### src/rtl/udp_header_parser.sv
// -----------------------------------------------------------------------------
// udp_header_parser
//
// Purpose: takes accepted Ethernet frames on a 64-bit AXI-Stream, validates the
// Ethernet/IPv4/UDP headers, strips the 42 header bytes and emits the UDP
// payload realigned to lane 0. Decoded header fields and the beat-0 ingress
// timestamp are presented as sideband. Non-UDP, fragmented and runt frames are
// dropped and counted.
//
// Ports:
//   clk, rst                      core clock, asynchronous active-high reset
//   s_axis_t{data,keep,valid,ready,last,user}
//                                 ingress frame stream; tuser = timestamp (beat 0)
//   m_axis_t{data,keep,valid,ready,last,user}
//                                 payload stream; tuser = frame timestamp
//   m_src_ip, m_dst_ip            IPv4 addresses, network order
//   m_src_port, m_dst_port,
//   m_udp_len                     UDP header fields, network order
//   udp_count, runt_drop_count,
//   proto_drop_count              wrapping statistics counters
// -----------------------------------------------------------------------------
module udp_header_parser #(
  parameter int DATA_WIDTH = 64,
  parameter int KEEP_WIDTH = DATA_WIDTH / 8
) (
  input  logic                  clk,
  input  logic                  rst,
  input  logic [DATA_WIDTH-1:0] s_axis_tdata,
  input  logic [KEEP_WIDTH-1:0] s_axis_tkeep,
  input  logic                  s_axis_tvalid,
  output logic                  s_axis_tready,
  input  logic                  s_axis_tlast,
  input  logic [47:0]           s_axis_tuser,
  output logic [DATA_WIDTH-1:0] m_axis_tdata,
  output logic [KEEP_WIDTH-1:0] m_axis_tkeep,
  output logic                  m_axis_tvalid,
  input  logic                  m_axis_tready,
  output logic                  m_axis_tlast,
  output logic [47:0]           m_axis_tuser,
  output logic [31:0]           m_src_ip,
  output logic [31:0]           m_dst_ip,
  output logic [15:0]           m_src_port,
  output logic [15:0]           m_dst_port,
  output logic [15:0]           m_udp_len,
  output logic [31:0]           udp_count,
  output logic [31:0]           runt_drop_count,
  output logic [31:0]           proto_drop_count
);

  typedef enum logic [1:0] {ST_HDR, ST_PAYLOAD, ST_FLUSH, ST_DROP} state_e;

  function automatic logic [3:0] keep_count(input logic [KEEP_WIDTH-1:0] k);
    keep_count = '0;
    for (int i = 0; i < KEEP_WIDTH; i++) keep_count = keep_count + 4'(k[i]);
  endfunction

  // Contiguous low-lane byte mask with n (0..8) lanes set.
  function automatic logic [7:0] lo_mask(input logic [3:0] n);
    return 8'((9'd1 << n) - 9'd1);
  endfunction

  // Two consecutive lanes starting at lane n, first lane in the upper byte.
  function automatic logic [15:0] be16(input logic [63:0] d, input int n);
    return {d[8*n +: 8], d[8*(n+1) +: 8]};
  endfunction

  state_e        state_q, state_d;
  logic [2:0]    beat_q, beat_d;
  logic [47:0]   hold_q, hold_d;
  logic [2:0]    res_q, res_d;
  // Header fields captured on beats 0..4; published only at beat 5.
  logic [47:0]   ts_q, ts_d;
  logic [31:0]   sip_q, sip_d, dip_q, dip_d;
  logic [15:0]   sport_q, sport_d, dport_q, dport_d, ulen_q, ulen_d;
  logic [63:0]   tdata_q, tdata_d;
  logic [7:0]    tkeep_q, tkeep_d;
  logic          tvalid_q, tvalid_d, tlast_q, tlast_d;
  logic [47:0]   tuser_q, tuser_d;
  logic [31:0]   src_ip_q, src_ip_d, dst_ip_q, dst_ip_d;
  logic [15:0]   src_port_q, src_port_d, dst_port_q, dst_port_d, udp_len_q, udp_len_d;
  logic [31:0]   udp_cnt_q, udp_cnt_d, runt_cnt_q, runt_cnt_d, proto_cnt_q, proto_cnt_d;

  logic          ready_c, out_free, drop_proto, drop_runt, hdr1_ok, hdr2_ok;
  logic [3:0]    in_c;

  assign in_c     = keep_count(s_axis_tkeep);
  assign out_free = !tvalid_q || m_axis_tready;
  // Ethertype 0x0800 and version/IHL 0x45 live in beat 1; flags/offset and
  // protocol live in beat 2.
  assign hdr1_ok  = (be16(s_axis_tdata, 4) == 16'h0800) && (s_axis_tdata[55:48] == 8'h45);
  assign hdr2_ok  = ((be16(s_axis_tdata, 4) & 16'h3FFF) == 16'h0000) &&
                    (s_axis_tdata[63:56] == 8'd17);

  // NOTE: every variable gets its default before the case so no path leaves a
  // value unassigned, which would otherwise infer a latch.
  always_comb begin
    state_d     = state_q;     beat_d      = beat_q;      hold_d     = hold_q;
    res_d       = res_q;       ts_d        = ts_q;        sip_d      = sip_q;
    dip_d       = dip_q;       sport_d     = sport_q;     dport_d    = dport_q;
    ulen_d      = ulen_q;      tdata_d     = tdata_q;     tkeep_d    = tkeep_q;
    tlast_d     = tlast_q;     tuser_d     = tuser_q;     src_ip_d   = src_ip_q;
    dst_ip_d    = dst_ip_q;    src_port_d  = src_port_q;  dst_port_d = dst_port_q;
    udp_len_d   = udp_len_q;   udp_cnt_d   = udp_cnt_q;   runt_cnt_d = runt_cnt_q;
    proto_cnt_d = proto_cnt_q;
    tvalid_d    = tvalid_q && !m_axis_tready;
    ready_c     = 1'b0;
    drop_proto  = 1'b0;
    drop_runt   = 1'b0;

    unique case (state_q)
      ST_HDR: begin
        ready_c = 1'b1;
        if (s_axis_tvalid) begin
          beat_d = beat_q + 3'd1;
          unique case (beat_q)
            3'd0: begin
              ts_d      = s_axis_tuser;
              drop_runt = s_axis_tlast;
            end
            3'd1: begin
              drop_proto = !hdr1_ok;
              drop_runt  = s_axis_tlast;
            end
            3'd2: begin
              drop_proto = !hdr2_ok;
              drop_runt  = s_axis_tlast;
            end
            3'd3: begin
              sip_d        = {be16(s_axis_tdata, 2), be16(s_axis_tdata, 4)};
              dip_d[31:16] = be16(s_axis_tdata, 6);
              drop_runt    = s_axis_tlast;
            end
            3'd4: begin
              dip_d[15:0] = be16(s_axis_tdata, 0);
              sport_d     = be16(s_axis_tdata, 2);
              dport_d     = be16(s_axis_tdata, 4);
              ulen_d      = be16(s_axis_tdata, 6);
              drop_runt   = s_axis_tlast;
            end
            default: begin
              // Beat 5: lanes 0-1 are the UDP checksum, lanes 2-7 open the payload.
              if (s_axis_tlast && in_c <= 4'd2) begin
                drop_runt = 1'b1;
              end else begin
                udp_cnt_d  = udp_cnt_q + 32'd1;
                src_ip_d   = sip_q;
                dst_ip_d   = dip_q;
                src_port_d = sport_q;
                dst_port_d = dport_q;
                udp_len_d  = ulen_q;
                tuser_d    = ts_q;
                hold_d     = s_axis_tdata[63:16];
                beat_d     = 3'd0;
                res_d      = 3'(in_c - 4'd2);
                state_d    = s_axis_tlast ? ST_FLUSH : ST_PAYLOAD;
              end
            end
          endcase
        end
      end
      ST_PAYLOAD: begin
        ready_c = out_free;
        if (s_axis_tvalid && out_free) begin
          tdata_d  = {s_axis_tdata[15:0], hold_q};
          tvalid_d = 1'b1;
          hold_d   = s_axis_tdata[63:16];
          tkeep_d  = 8'hFF;
          tlast_d  = 1'b0;
          if (s_axis_tlast) begin
            if (in_c <= 4'd2) begin
              tkeep_d = lo_mask(in_c + 4'd6);
              tlast_d = 1'b1;
              state_d = ST_HDR;
            end else begin
              res_d   = 3'(in_c - 4'd2);
              state_d = ST_FLUSH;
            end
          end
        end
      end
      ST_FLUSH: begin
        // The residual beat is loaded as soon as the output register frees up.
        if (out_free) begin
          tdata_d  = {16'h0000, hold_q};
          tkeep_d  = lo_mask({1'b0, res_q});
          tlast_d  = 1'b1;
          tvalid_d = 1'b1;
          state_d  = ST_HDR;
        end
      end
      ST_DROP: begin
        ready_c = 1'b1;
        if (s_axis_tvalid && s_axis_tlast) state_d = ST_HDR;
      end
      default: state_d = ST_HDR;
    endcase

    // A protocol failure wins over a runt when the failing beat is also tlast.
    if (drop_proto) begin
      proto_cnt_d = proto_cnt_q + 32'd1;
      beat_d      = 3'd0;
      state_d     = s_axis_tlast ? ST_HDR : ST_DROP;
    end else if (drop_runt) begin
      runt_cnt_d = runt_cnt_q + 32'd1;
      beat_d     = 3'd0;
      state_d    = ST_HDR;
    end
  end

  // NOTE: non-blocking assignments so every register samples the values that
  // were settled before this edge, independent of statement order. The hold and
  // shadow registers are reset too, because all outputs must read 0 in reset.
  always_ff @(posedge clk or posedge rst) begin
    if (rst) begin
      state_q <= ST_HDR;  beat_q <= '0;   hold_q <= '0;   res_q <= '0;
      ts_q <= '0;  sip_q <= '0;  dip_q <= '0;  sport_q <= '0;  dport_q <= '0;  ulen_q <= '0;
      tdata_q <= '0;  tkeep_q <= '0;  tvalid_q <= 1'b0;  tlast_q <= 1'b0;  tuser_q <= '0;
      src_ip_q <= '0;  dst_ip_q <= '0;  src_port_q <= '0;  dst_port_q <= '0;  udp_len_q <= '0;
      udp_cnt_q <= '0;  runt_cnt_q <= '0;  proto_cnt_q <= '0;
    end else begin
      state_q <= state_d;  beat_q <= beat_d;  hold_q <= hold_d;  res_q <= res_d;
      ts_q <= ts_d;  sip_q <= sip_d;  dip_q <= dip_d;  sport_q <= sport_d;
      dport_q <= dport_d;  ulen_q <= ulen_d;
      tdata_q <= tdata_d;  tkeep_q <= tkeep_d;  tvalid_q <= tvalid_d;
      tlast_q <= tlast_d;  tuser_q <= tuser_d;
      src_ip_q <= src_ip_d;  dst_ip_q <= dst_ip_d;  src_port_q <= src_port_d;
      dst_port_q <= dst_port_d;  udp_len_q <= udp_len_d;
      udp_cnt_q <= udp_cnt_d;  runt_cnt_q <= runt_cnt_d;  proto_cnt_q <= proto_cnt_d;
    end
  end

  // Ready is held low while reset is asserted so every output reads 0.
  assign s_axis_tready    = ready_c && !rst;
  assign m_axis_tdata     = tdata_q;
  assign m_axis_tkeep     = tkeep_q;
  assign m_axis_tvalid    = tvalid_q;
  assign m_axis_tlast     = tlast_q;
  assign m_axis_tuser     = tuser_q;
  assign m_src_ip         = src_ip_q;
  assign m_dst_ip         = dst_ip_q;
  assign m_src_port       = src_port_q;
  assign m_dst_port       = dst_port_q;
  assign m_udp_len        = udp_len_q;
  assign udp_count        = udp_cnt_q;
  assign runt_drop_count  = runt_cnt_q;
  assign proto_drop_count = proto_cnt_q;

endmodule

### config.mk
export PLATFORM = ihp-sg13g2
export DESIGN_NAME = udp_header_parser
export DESIGN_NICKNAME = d
export VERILOG_FILES = /design/src/rtl/udp_header_parser.sv
export SDC_FILE = /design/constraint.sdc
export NUM_CORES = 1
export LEC_CHECK = 0
export ABC_AREA = 0
export BUFFER_PORTS_ARGS = -buffer_cell sg13g2_buf_1
export CORE_ASPECT_RATIO = 0.5
export CORE_UTILIZATION = 55
export DETAILED_ROUTE_END_ITERATION = 6
export PLACE_DENSITY = 0.82
export SLEW_MARGIN = 5
export SYNTH_ARGS = -nofsm -noshare
export SYNTH_HDL_FRONTEND = slang
export SYNTH_SLANG_ARGS = --single-unit
### constraint.sdc
create_clock -name clk -period 13.7 [get_ports clk]
set_input_delay 1.37 -clock clk [delete_from_list [all_inputs] [get_ports clk]]
set_output_delay 1.37 -clock clk [all_outputs]
set_load 0.005 [all_outputs]
After elaboration in Yosys (flattened, before gate mapping)
Index checks and enable logic that the tools add are counted.
{"block": "word_totals", "register_bits": 546, "inputBits": 125, "out_inout_bits": 331, "wordCells": 156}
{"block": "op_classes", "addsub": 15, "order_cmp": 1, "eq_ne": 24, "shift": 2, "muxes": 55, "n_bitwise": 3, "n_reduce_logical": 32}
{"cell": "48-bit two-way mux", "n": 4}
{"cell": "64-bit two-way mux", "n": 2}
{"cell": "64-bit case mux with 2 select lines", "n": 1}
{"cell": "32-bit by 1-bit adder with 32-bit output (second input constant)", "n": 3}
{"cell": "48-bit case mux with 2 select lines", "n": 1}
{"cell": "3-bit two-way mux", "n": 12}
{"cell": "8-bit two-way mux", "n": 4}
{"cell": "4-bit inequality test (second input constant)", "n": 7}
{"cell": "2-bit two-way mux", "n": 12}
{"cell": "4-bit by 1-bit adder with 4-bit output", "n": 4}
{"cell": "16-bit by 12-bit == test with 1-bit output (second input constant)", "n": 1}
{"cell": "16-bit logical NOT", "n": 1}
{"cell": "8-bit case mux with 2 select lines", "n": 1}
{"cell": "8-bit by 1-bit subtractor with 8-bit output (second input constant)", "n": 2}
{"cell": "2-bit inequality test (second input constant)", "n": 7}
{"cell": "7-bit AND reduction", "n": 2}
{"cell": "1-bit two-way mux", "n": 12}
{"cell": "3-bit AND reduction", "n": 4}
{"cell": "8-bit by 5-bit == test with 1-bit output (second input constant)", "n": 1}
{"cell": "8-bit by 7-bit == test with 1-bit output (second input constant)", "n": 1}
{"cell": "1-bit case mux with 2 select lines", "n": 4}
{"cell": "2-bit case mux with 4 select lines", "n": 1}
{"cell": "1-bit by 3-bit left shift with 8-bit output (first input constant)", "n": 1}
{"cell": "1-bit by 4-bit left shift with 8-bit output (first input constant)", "n": 1}
{"cell": "other kinds (26)", "n": 43}

Longest topological paths before layout
Gate-level depths: netlist of the first run.
{"block": "depth", "word_depth": 15, "mapped_depth": 15, "ltp_nobuf": 9}

Worst setup path before layout of the first run
OpenSTA, ideal clock, no wires.
{"block": "synth_timing", "kind": "input to register", "from": "input s_axis_tkeep[5]", "to": "register hold_q[22]", "setup_time_ps": 122, "arrival_ps": 2940, "required_ps": 13578, "slack_ps": 10639, "cell_stages": 14, "n_path_buf": 6, "path_cell_list": "a21o_2 > nand4_1 > and2_1 > buf_4 > a221oi_1 > a221oi_1 > buf_2 > and3_1 > buf_2 > nor2_1 > buf_2 > buf_8 > buf_4 > mux2_1"}
{"block": "synth_via", "elab_chain_cells": 7}
{"element": "start, declared", "line": "29", "rtl": "input logic [KEEP_WIDTH-1:0] s_axis_tkeep,"}
{"element": "4-bit by 1-bit adder with 4-bit output (3 in series)", "line": "54", "rtl": "for (int i = 0; i < KEEP_WIDTH; i++) keep_count = keep_count + 4'(k[i]);"}
{"element": "4-bit by 2-bit less-or-equal comparator with 1-bit output", "line": "142", "rtl": "if (s_axis_tlast && in_c <= 4'd2) begin"}
{"element": "1-bit logical AND", "line": "142"}
{"element": "2-bit inequality test (no source line)"}
{"element": "5-bit AND reduction (no source line)"}
{"element": "end signal, assigned", "line": "221", "rtl": "state_q <= state_d; beat_q <= beat_d; hold_q <= hold_d; res_q <= res_d;"}
{"element": "end, declared", "line": "69", "rtl": "logic [47:0] hold_q, hold_d;"}
No other way between the ends.
A chain may end at the register's enable or synchronous reset.

Worst setup path after layout of the first run
{"block": "layout_timing", "from": "input s_axis_tkeep[6]", "to": "register hold_q[12]"}
{"block": "layout_via", "elab_chain_cells": 6}
{"element": "4-bit by 1-bit adder with 4-bit output (2 in series)", "line": "54"}
{"element": "4-bit by 2-bit less-or-equal comparator with 1-bit output", "line": "142"}
{"element": "1-bit logical AND", "line": "142"}
{"element": "2-bit inequality test (no source line)"}
{"element": "5-bit AND reduction (no source line)"}
No other way between the ends.

==> results.md, run 1 <==
* Status: finished, violations left
* Failing checks: fanout limit
* Beginning of the critical path: s_axis_tkeep[6]
* Crit path capture type: flop
* Hold Crit Endpoint: udp_count[31]
* Setup Buffers After CTS at 0
* GRT Total Usage at between 10% and 20%
* Area contributors post-synth: dfrbpq_1 67%, mux2_1 19%, xnor2_1 3.0%
* Switching pwr at 1.09 mW
* CP Launch Type: primary input
* Critical path type: primary input to flop
* Die ar. at 0.0934 mm2
* Routed wl Metal4 at 2540 um
* # hold bufs at CTS at 0
* Final period utilization at 28.7%
* Cell area after placement at 0.0435 mm2
* DRT Wirelength at 77,700 um
* Leakage Power at 1800 nW
* Post-synthesis net count at 1,623
* Synth unique cells at 32
* DR DRC count at 0
* DP HPWL at around 60,000 um
* Dominant cell type by area after synthesis: dfrbpq_1
* Actual slew at the worst max-slew pin at 0.546 ns
* Total Power at 5.63 mW
* Fin Setup TNS at 0 ns
* Max-slew headroom at about four fifths
* Clk pwr share at a little over a quarter
* Clk pin slew, worst setup/hold paths at approximately 0.02 ns
* Wire per inst at 36.4 um
* H-tree levels at 4
* R2R Path End: ts_q[7]
* Port bufs at 455
* Syn_area_per_cell at between 20 and 30 um2
* Seq pwr share at 57.8%
* Final clock skew at 0.0106 ns
* Initial DRC Count at about 790
* Seq/Total Area, Yosys at roughly 67%
* Max Slew Vio Count at 0
* #FFs+latches synth at approximately 550
* Clock Root Buffer: buf_16
* DR pass1 iterations at 5
* Rows at 49
* Top sig layer: Metal4
* Initial Util at a little under three fifths
* Post-place setup slack at approximately 9.4 ns
* Die Y at 225 um
* First-pass GRT wire length at 116,000 um
* Fin. Hold Viols at 0
* Diode count at 0
* Clock sinks at 546
* CP arrival at 4.13 ns
* Area of the core at 0.0703 mm2
* Peak Freq at 254 MHz
* Metal2 WL at between 40,000 and 50,000 um
* RSZ-0062 raised after global routing: false
* Num CTS Buffers at 86
* Fraction of layout cells with a size suffix above 1 at ~4.7%
* Well tap count at 0
* Setup violators final at 0
* Mapped Area at 0.0397 mm2
* Post-route cell area at between 0.04 and 0.05 mm2
* Syn-to-layout area delta at 20.8%
* Die X at 415 um
* Hold depth at 1
* Clock Latency Late Sink at approximately 0.32 ns
* Initial antenna violation count at 0
* GRT overflow at 0
* GPL Wtd Cong at 0.517
* Largest net degree at the start of global routing at 17
* Switching fraction of total power at 19.3%
* FF-to-FF path depth at 11
* Routed Antenna Nets at 0
* Worst hold-check slack at between 0.2 and 0.3 ns
* Yosys synthesis warning count at 1
* Worst EP required at 13.90 ns
* Number of global-route vias before repair at 14.7k
* TritonCTS clock tree: done
* Internal power at 4.54 mW
* Min setup slack post-route at between 9 and 10 ns
* HP Start: udp_count[31]
* Vias post-DR at 13.8k
* Final critical-path required period at 3.94 ns
* Reg-to-reg slack, setup at 11.10 ns
* Total of max-cap violations at 0
* Post-CTS resize count at 0
* Max-fanout violation count at 1
* Comb pwr share at 15.1%
* Critical path fanouts, max at 8
* FF-to-FF Start: state_q[1]
* Synthesized instance count at 1,498
* Num ports at 456
* Worst IR drop on VDD at approximately 2900 uV
* Vias per cell at 6.45
* Pwr Density at about 120 mW/mm2
* Hold Crit Class: flop to flop
* Top-area cell type share of the netlist area at about two thirds
* CTS max path bufs at 3
* DR WL Metal3 at between 20,000 and 30,000 um
* # nets final at 2,250
worst max path at each step:
stage,slack (ns),cells after the start,end
final,9.76,12,hold_q[12]
after global routing,9.64,12,hold_q[13]
after CTS,9.82,12,hold_q[13]
after detailed placement,9.44,12,hold_q[12]
after global placement,9.67,12,hold_q[14]
after floorplan,2.96,1,beat_q[0]
cell families after synthesis:
| kind of cell | count (synthesis) | share of synthesized area (%) |
|---|---|---|
| AO/OA/AOI/OAI | 68 | 1.84 |
| XOR/XNOR | 104 | 3.80 |
| buffers and inverters | 121 | 2.27 |
| flip-flops | 546 | 67.4 |
| multiplexers | 419 | 19.1 |
| AND/OR/NAND/NOR | 240 | 5.58 |
final cells by class:
| cell class | instances | area, um2 |
|---|---|---|
| timing repair buffer | 621 | 4510 |
| inverter | 39 | 212 |
| fill | 2842 | 22400 |
| sequential | 546 | 26700 |
| clock buffer | 98 | 4450 |
| multi-input combinational | 831 | 12100 |
worst max-delay path: stages:
cell and delay (ns):
buf_1 0.10, a21o_2 0.14, nand4_1 0.22, and2_1 0.21, a221oi_1 0.23, a221oi_1 0.17, and3_1 0.24, nor2_1 0.40
buf_1 0.29, buf_1 0.24, buf_1 0.28, mux2_1 0.23
flip-flops by register name (all words and copies together) (netlist names), 32 cells and up:
signal,count
m_axis_tdata,64
hold_q,48
m_axis_tuser,48
ts_q,48
dip_q,32
m_dst_ip,32
m_src_ip,32
proto_drop_count,32
runt_drop_count,32
sip_q,32
udp_count,32
through the flow:
step | cells | utilization (%)
after floorplan | 1498 | -
after global placement | 2037 | 61.9
after detailed placement | 2037 | 61.9
after CTS | 2135 | 68.2
after global routing | 2135 | 68.2
final | 2135 | 68.2
cells in the final DEF (no fill, tap or decap), drive strengths merged, types with 2 or more instances in the layout:
master    n
a21oi    16
nor2     28
or4       2
nor2b     7
xnor2    83
a221oi    9
nand2b   11
inv      39
nand2    56
nand3    35
xor2     21
nor3     13
a21o      7
nand4    26
nor4     10
and4      9
a22oi    22
and2     20
and3     11
or2      10
dfrbpq  546
o21ai    14
buf     719
mux2    419
power by group through the flow:
stage | Combinational [mW] | Sequential (mW) | Clock [mW]
after CTS | 0.860 | 3.26 | 1.53
after floorplan | 0.535 | 3.26 | 0
final | 0.848 | 3.26 | 1.52
after global routing | 0.926 | 3.30 | 1.59
after global placement | 0.820 | 3.26 | 0
after detailed placement | 0.847 | 3.27 | 0
synth_stat cells (all sizes together):
library cell,count
nand2,56
nand3b,1
nor2,28
dfrbpq,546
xor2,21
nor2b,7
inv,39
nor4,10
xnor2,83
a21o,7
o21ai,14
nor3,13
a221oi,9
a21oi,16
a22oi,22
or3,1
nand4,26
or2,10
or4,2
and3,11
buf,82
and4,9
nand3,35
mux2,419
and2,20
nand2b,11
per-layer routing:
| layer | up-vias | GRT usage (%) |
|---|---|---|
| Metal1 | 6957 | - |
| Metal3 | 283 | 14.1 |
| Metal5 | - | 0 |
| Metal4 | 0 | 0.471 |
| Metal2 | 6521 | 29.4 |
Note: power is estimated with default switching activity, not from simulation.
==> inputs of run 2 (changes only) <==
--- a/config.mk
+++ b/config.mk
@@ -8,9 +8,9 @@
 export ABC_AREA = 0
 export BUFFER_PORTS_ARGS = -buffer_cell sg13g2_buf_1
 export CORE_ASPECT_RATIO = 0.5
-export CORE_UTILIZATION = 55
+export CORE_UTILIZATION = 49
 export DETAILED_ROUTE_END_ITERATION = 6
-export PLACE_DENSITY = 0.82
+export PLACE_DENSITY = 0.77
 export SLEW_MARGIN = 5
 export SYNTH_ARGS = -nofsm -noshare
 export SYNTH_HDL_FRONTEND = slang
==> constraint.sdc (replaced) <==
create_clock -name clk -period 3.55 [get_ports clk]
set_input_delay 0.355 -clock clk [delete_from_list [all_inputs] [get_ports clk]]
set_output_delay 0.355 -clock clk [all_outputs]
set_load 0.005 [all_outputs]
==> results.md, run 2 (same netlist as run 1, synthesis figures left out) <==
* Critical path type: primary input to flop
* DRT Wirelength at 79,100 um (+1.9%)
* FF-to-FF Start: state_q[1]
* DP HPWL at 61,400 um (+3.0%)
* Syn-to-layout area delta at 21.1%
* Clock sinks at 546 (unchanged)
* Number of global-route vias before repair at 14.6k (-0.62%)
* Crit path to: m_dst_ip[25]
* Clk pin slew, worst setup/hold paths at 0.02 ns (about the same)
* Critical path fanouts, max at 8 (unchanged)
* Actual slew at the worst max-slew pin at 0.647 ns (+0.101 ns)
* DR DRC count at 0 (unchanged)
* DR pass1 iterations at 4 (-1)
* Metal2 Use GR at 27.1% (-2.3 points)
* Vias per cell at 6.41 (-0.53%)
* Slowest Stage Delay on Critical Path at 0.31 ns (-0.09 ns)
* Clock Latency Late Sink at 0.32 ns (about the same)
* Instance count on the critical path at 12 (unchanged)
* Total of max-cap violations at 0 (unchanged)
* Peak Freq at 390 MHz
* Status: finished, violations left
* Port bufs at 455 (unchanged)
* Slowest CP cell: and3_1
* Crit path capture type: flop
* Multi-input gate area at 0.0121 mm2 (unchanged)
* Wire per inst at 36.9 um (+1.5%)
* FF-to-FF path depth at 10 (-1)
* Worst hold-check slack at 0.221 ns (-0.0635 ns)
* Well tap count at 0 (unchanged)
* Worst EP required at 3.74 ns (-10.16 ns)
* Die X at 438 um (+5.4%)
* CP Launch Type: primary input
* Num ports at 456 (unchanged)
* Fin Setup TNS at 0 ns (unchanged)
* Post-CTS resize count at 0 (unchanged)
* Commonest non-fill, non-tap cells in the layout: 621 x buf_1, 546 x dfrbpq_1, 419 x mux2_1
* Critical path, cell by cell: buf_1 > xnor2_1 > xnor2_1 > xnor2_1 > buf_1 > a221oi_1 > a221oi_1 > and3_1 > buf_1 > buf_1 > buf_1 > mux2_1
* GRT overflow at 0 (unchanged)
* Area of the core at 0.0791 mm2 (+12%)
* Setup Buffers After CTS at 0 (unchanged)
* Reg-to-reg slack, setup at 1.44 ns (-9.66 ns)
* Worst path top cell family by delay: buffers and inverters
* Worst IR drop on VDD at 5910 uV (+110%)
* Leakage Power at 2330 nW (+29%)
* Largest net degree at the start of global routing at 17 (unchanged)
* R2R Path End: proto_drop_count[25]
* First-pass GRT wire length at 117,000 um (+0.73%)
* Failing checks: fanout limit
* Vias post-DR at 13.7k (-0.15%)
* H-tree levels at 4 (unchanged)
* CTS max path bufs at 3 (unchanged)
* Fraction of layout cells with a size suffix above 1 at 5.13% (+0.40 points)
* CP Buf/Inv Count at 5 (+1)
* Initial DRC Count at 807 (+2.5%)
* GPL Wtd Cong at 0.502 (-3.0%)
* Setup violators final at 0 (unchanged)
* CP arrival at 2.76 ns (-1.37 ns)
* Fill cells at 3,608 (+27%)
* Most used cell, CP: buf_1
* Pwr Density at 452 mW/mm2 (+290%)
* GRT Total Usage at 9.72% (-0.89 points)
* Rows at 52 (+6.1%)
* # hold bufs at CTS at 0 (unchanged)
* Commonest non-fill, non-tap cell in the layout: buf_1
* Initial antenna violation count at 0 (unchanged)
* # nets final at 2,258 (+0.36%)
* Reg area at 0.0267 mm2 (unchanged)
* Grt Metal4 use at 0.128% (-0.34 points)
* Hold Crit Class: primary input to flop
* Die Y at 236 um (+5.0%)
* Routing usage on Metal3 at 13.1% (-1.0 points)
* TritonCTS clock tree: done
* Max-fanout violation count at 1 (unchanged)
* Beginning of the critical path: s_axis_tkeep[1]
* Die ar. at 0.103 mm2 (+11%)
* Max-slew headroom at 74.2% (-4.0 points)
* Max reg flops at 64 (unchanged)
* Final critical-path required period at 2.56 ns
* Max Slew Vio Count at 0 (unchanged)
* Final clock skew at 0.0108 ns (+0.000254 ns)
* RSZ-0062 raised after global routing: false
* Initial Util at 50.2% (-6.2 points)
* Final period utilization at between 70 and 80%
* Routed Antenna Nets at 0 (unchanged)
* Gr busiest metal: Metal2
* Hold depth at 2 (+1)
* Clock Root Buffer: buf_16
* Num CTS Buffers at 86 (unchanged)
* Fin. Hold Viols at 0 (unchanged)
* Diode count at 0 (unchanged)
-- run 2: cell types whose count changed in the layout (fill, tap and decap cells not counted) --
cell and delta:
buf_2 +5, inv_1 -1, buf_4 +1, inv_4 +1, buf_8 +2
-- run 2: power by group --
part	switching [mW]	total, mW	internal [mW]
clock	1.89	5.90	4.00
combinational	1.34	3.27	1.92
sequential	0.956	12.6	11.6
total	4.19	21.7	17.6
-- run 2: cell type report --
| class | count | area share, % |
|---|---|---|
| Inverter | 39 | 0.453 |
| Clock buffer | 98 | 9.24 |
| Sequential cell | 546 | 55.6 |
| Timing Repair Buffer | 629 | 9.60 |
| Multi-Input combinational cell | 831 | 25.1 |
-- run 2: worst register-to-register path, stage delays in order, from the launching register on --
cell and delay, ns:
dfrbpq_1 0.21, nand2b_1 0.15, or2_1 0.20, nor2_1 0.14, nand2_1 0.13, nor4_1 0.25, and4_1 0.27, and4_1 0.20
buf_1 0.17, nand4_1 0.16, xnor2_1 0.11
-- run 2: worst min-delay path by stage --
stage / from / endpoint / slack, ns
floorplan: hold_q[38] / hold_q[38] / 0.26
global placement: proto_drop_count[31] / proto_drop_count[31] / 0.27
detailed placement: m_axis_tkeep[5] / m_axis_tkeep[5] / 0.27
CTS: s_axis_tuser[10] / ts_q[10] / 0.15
global route: s_axis_tuser[10] / ts_q[10] / 0.16
finish: s_axis_tuser[29] / ts_q[29] / 0.22
-- run 2: metal layers --
layer,wire (um),part of all wire (%)
Metal3,29300,37
Metal2,48100,61
Metal5,0,0
Metal4,1700,2.1
-- run 2: through the flow --
step / total power, mW / worst slack [ns] / utilization, % / cells / cell area, um2
floorplan: 14.4 / 0.649 / - / 1498 / 39700
CTS: 21.9 / 1.04 / 60.8 / 2143 / 48100
finish: 21.7 / 0.988 / 60.8 / 2143 / 48100
global route: 22.5 / 0.824 / 60.8 / 2143 / 48100
detailed placement: 15.9 / 0.683 / 55.2 / 2045 / 43600
global placement: 15.8 / 0.763 / 55.2 / 2045 / 43600
==> inputs of run 3 (changes only) <==
--- a/config.mk
+++ b/config.mk
@@ -5,12 +5,12 @@
 export SDC_FILE = /design/constraint.sdc
 export NUM_CORES = 1
 export LEC_CHECK = 0
-export ABC_AREA = 0
+export ABC_AREA = 1
 export BUFFER_PORTS_ARGS = -buffer_cell sg13g2_buf_1
 export CORE_ASPECT_RATIO = 0.5
-export CORE_UTILIZATION = 49
+export CORE_UTILIZATION = 50
 export DETAILED_ROUTE_END_ITERATION = 6
-export PLACE_DENSITY = 0.77
+export PLACE_DENSITY = 0.78
 export SLEW_MARGIN = 5
 export SYNTH_ARGS = -nofsm -noshare
 export SYNTH_HDL_FRONTEND = slang
==> constraint.sdc (replaced) <==
create_clock -name clk -period 2.15 [get_ports clk]
set_input_delay 0.215 -clock clk [delete_from_list [all_inputs] [get_ports clk]]
set_output_delay 0.215 -clock clk [all_outputs]
set_load 0.005 [all_outputs]
==> results.md, run 3 <==
* Status: finished, violations left
* Failing checks: fanout limit, setup timing
* Area of the core at 0.0789 mm2 (-0.24%)
* Hold Crit Endpoint: ts_q[1]
* #FFs+latches synth at 546 (unchanged)
* Actual slew at the worst max-slew pin at 0.362 ns (-0.285 ns)
* Crit path capture type: flop
* Die X at 437 um (-0.16%)
* GRT overflow at 0 (unchanged)
* First-pass GRT wire length at 122,000 um (+4.2%)
* Pwr Density at 712 mW/mm2 (+57%)
* Initial DRC Count at 1,176 (+46%)
* # nets final at 2,706 (+20%)
* Syn-to-layout area delta at 23.9%
* Synth unique cells at 32 (unchanged)
* Rows at 52 (unchanged)
* Diode count at 0 (unchanged)
* GPL Wtd Cong at 0.484 (-3.6%)
* Worst EP required at 2.33 ns (-1.41 ns)
* Well tap count at 0 (unchanged)
* Die Y at 236 um (-0.15%)
* DR WL Metal3 at 30,000 um (+2.4%)
* Vias per cell at 6.18 (-3.5%)
* DR DRC count at 0 (unchanged)
* Final period utilization at 106%
* Leakage Power at 2230 nW (-4.3%)
* Critical path fanouts, max at 4 (-4)
* Area contributors post-synth: dfrbpq_1 66%, mux2_1 12%, nand2_1 4.9%
* FF-to-FF path depth at 23 (+13)
* Worst IR drop on VDD at 26,200 uV (+340%)
* Largest net degree at the start of global routing at 17 (unchanged)
* Clock sinks at 546 (unchanged)
* Final critical-path required period at 2.29 ns
* Commonest cells post-synth: 546 x dfrbpq_1, 274 x nand2_1, 273 x mux2_1
* FF-to-FF Start: udp_count[1]
* Top sig layer: Metal4
* CP arrival at 2.47 ns (-0.29 ns)
* Max reg flops at 64 (unchanged)
* Count leader, synth: dfrbpq_1
* R2R Path End: udp_count[10]
* Total Power at 35.6 mW (+64%)
* Commonest non-fill, non-tap cells in the layout: 707 x buf_1, 540 x dfrbpq_1, 273 x mux2_1
* Total of max-cap violations at 0 (unchanged)
* TritonCTS clock tree: done
* Initial antenna violation count at 0 (unchanged)
* Setup violators final at 2 (+2)
* HP Start: s_axis_tuser[1]
* Critical path type: flop to flop
* DR pass1 iterations at 5 (+1)
* Fin. Hold Viols at 0 (unchanged)
* Num CTS Buffers at 86 (unchanged)
* Max-fanout violation count at 1 (unchanged)
* Final clock skew at 0.0230 ns (+0.0122 ns)
* CP Launch Type: flop
* Num ports at 456 (unchanged)
* Synthesized instance count at 1,809 (+21%)
* Max Slew Vio Count at 0 (unchanged)
* Critical path, cell by cell: nand4_1 > nor2b_2 > and2_2 > buf_1 > buf_1 > buf_1 > buf_1 > buf_1 > buf_1 > buf_1 > buf_1 > buf_1 > buf_1 > buf_1 > buf_1 > buf_1 > buf_1 > buf_1 > buf_1 > buf_1 > buf_1 > nand2_1 > xnor2_1
* DRT Wirelength at 84,500 um (+6.8%)
* GRT Total Usage at 10.1% (+0.41 points)
* Die ar. at 0.103 mm2 (-0.31%)
* Yosys synthesis warning count at 1 (unchanged)
* Metal2 WL at 50,600 um (+5.1%)
* Max-slew headroom at 85.5% (+11 points)
* Number of global-route vias before repair at 15.9k (+9.1%)
* Port bufs at 455 (unchanged)
* Reg-to-reg slack, setup at -0.14 ns (-1.58 ns)
* Peak Freq at 437 MHz
* Vias post-DR at 16.0k (+17%)
* CTS max path bufs at 3 (unchanged)
* Routed wl Metal4 at 3890 um (+130%)
* Slowest Stage Delay on Critical Path at 0.21 ns (-0.10 ns)
* Min setup slack post-route at -0.136 ns (-1.12 ns)
* Routed Antenna Nets at 0 (unchanged)
* Clock Latency Late Sink at 0.33 ns (about the same)
* Seq/Total Area, Yosys at 66.2% (-1.1 points)
* Hold Crit Class: primary input to flop
* DP HPWL at 64,600 um (+5.2%)
* Post-synthesis net count at 1,934 (+19%)
* Initial Util at 51.2% (+0.97 points)
* Commonest non-fill, non-tap cell in the layout: buf_1
* Fraction of layout cells with a size suffix above 1 at 8.41% (+3.3 points)
* Clk pin slew, worst setup/hold paths at 0.02 ns (about the same)
* Slowest CP cell: dfrbpq_1
* Syn_area_per_cell at 22.3 um2 (-16%)
* Dominant cell type by area after synthesis: dfrbpq_1
* Mapped Area at 0.0404 mm2 (+1.7%)
* Wire per inst at 32.6 um (-12%)
* Top-area cell type share of the netlist area at 66.2% (-1.1 points)
* Cell area after placement at 0.0447 mm2 (+2.5%)
* Hold depth at 2 (unchanged)
* Post-route cell area at 0.0500 mm2 (+4.0%)
* RSZ-0062 raised after global routing: true
* Clock Root Buffer: buf_16
* Ys flop type: dfrbpq_1
* H-tree levels at 4 (unchanged)
* Most used cell, CP: buf_1
[run 3: changes by cell type after synthesis, sizes merged, moves of 10 or more]
cell   previous run  this run
xnor2            83        73
and2             20         3
nand3            35        45
nor2b             7        17
and3             11         1
a22oi            22         5
nand2            56       282
o21ai            14       181
nor2             28        57
buf              82        95
mux2            419       273
inv              39       144
[run 3: metrics by stage]
stage	instances	TNS, ns	hold slack (ns)	worst slack (ns)	util [%]
after global placement	2402	-0.0775	0.276	-0.0417	56.7
after detailed placement	2403	-7.04	0.280	-0.224	56.7
after floorplan	1809	0	0.267	0.253	-
after global routing	2591	-2.09	-0.000281	-0.264	63.4
final	2591	-0.181	0.0796	-0.136	63.4
after CTS	2502	0	0.0159	0.0306	62.4
[run 3: power breakdown]
group          internal, mW  switching [mW]
logic                  2.82            2.70
registers              19.0            1.39
clock network          6.61            3.10
[run 3: kinds of logic (layout without fill, tap and decap cells)]
group	Yosys count	count (layout)	synth area share [%]
and+or+nand+nor	455	455	9.10
AOI/OAI and AO/OA	205	205	4.65
xor gates and xnor gates	91	91	3.27
DFF	546	546	66.2
buffers and inverters	239	1021	4.47
muxes	273	273	12.3
[run 3: layer usage]
layer | up-vias | global-route usage, %
Metal5 | - | 0
Metal4 | 0 | 0.542
Metal3 | 464 | 13.3
Metal2 | 7591 | 28.3
Metal1 | 7970 | -
[run 3: worst max-delay path by stage]
stage                              startpoint              endpoint  slack [ns]  cells past startpoint
final                            udp_count[1]         udp_count[10]       -0.14                     23
after CTS                 proto_drop_count[0]  proto_drop_count[30]        0.03                     15
after global placement       s_axis_tdata[49]  proto_drop_count[26]       -0.04                     15
after floorplan                  udp_count[0]         udp_count[29]        0.25                     18
after global routing             udp_count[2]         udp_count[10]       -0.26                     23
after detailed placement      s_axis_tkeep[1]           m_dst_ip[5]       -0.22                     20
[run 3: critical path, delay by kind of cell, from the launching register on]
| kind | cells | cell delay (ns) |
|---|---|---|
| buffers and inverters | 18 | 1.36 |
| and+or+nand+nor | 4 | 0.46 |
| DFF | 1 | 0.21 |
| xor gates and xnor gates | 1 | 0.11 |
[run 3: cell type report]
| cell class | instances | area [um2] |
|---|---|---|
| Inverter | 144 | 813 |
| Sequential cell | 546 | 26800 |
| Multi-Input combinational cell | 1024 | 11900 |
| Clock buffer | 98 | 4450 |
| Timing Repair Buffer | 779 | 6100 |
| Fill cell | 3476 | 28900 |
[run 3: timing repair]
action	in CTS	in global routing
endpoints found under the setup margin	2	35
hold buffers	0	10
gates resized for setup	1	26
pin swaps	0	27
endpoints found under the hold margin	0	10
setup buffers	1	79
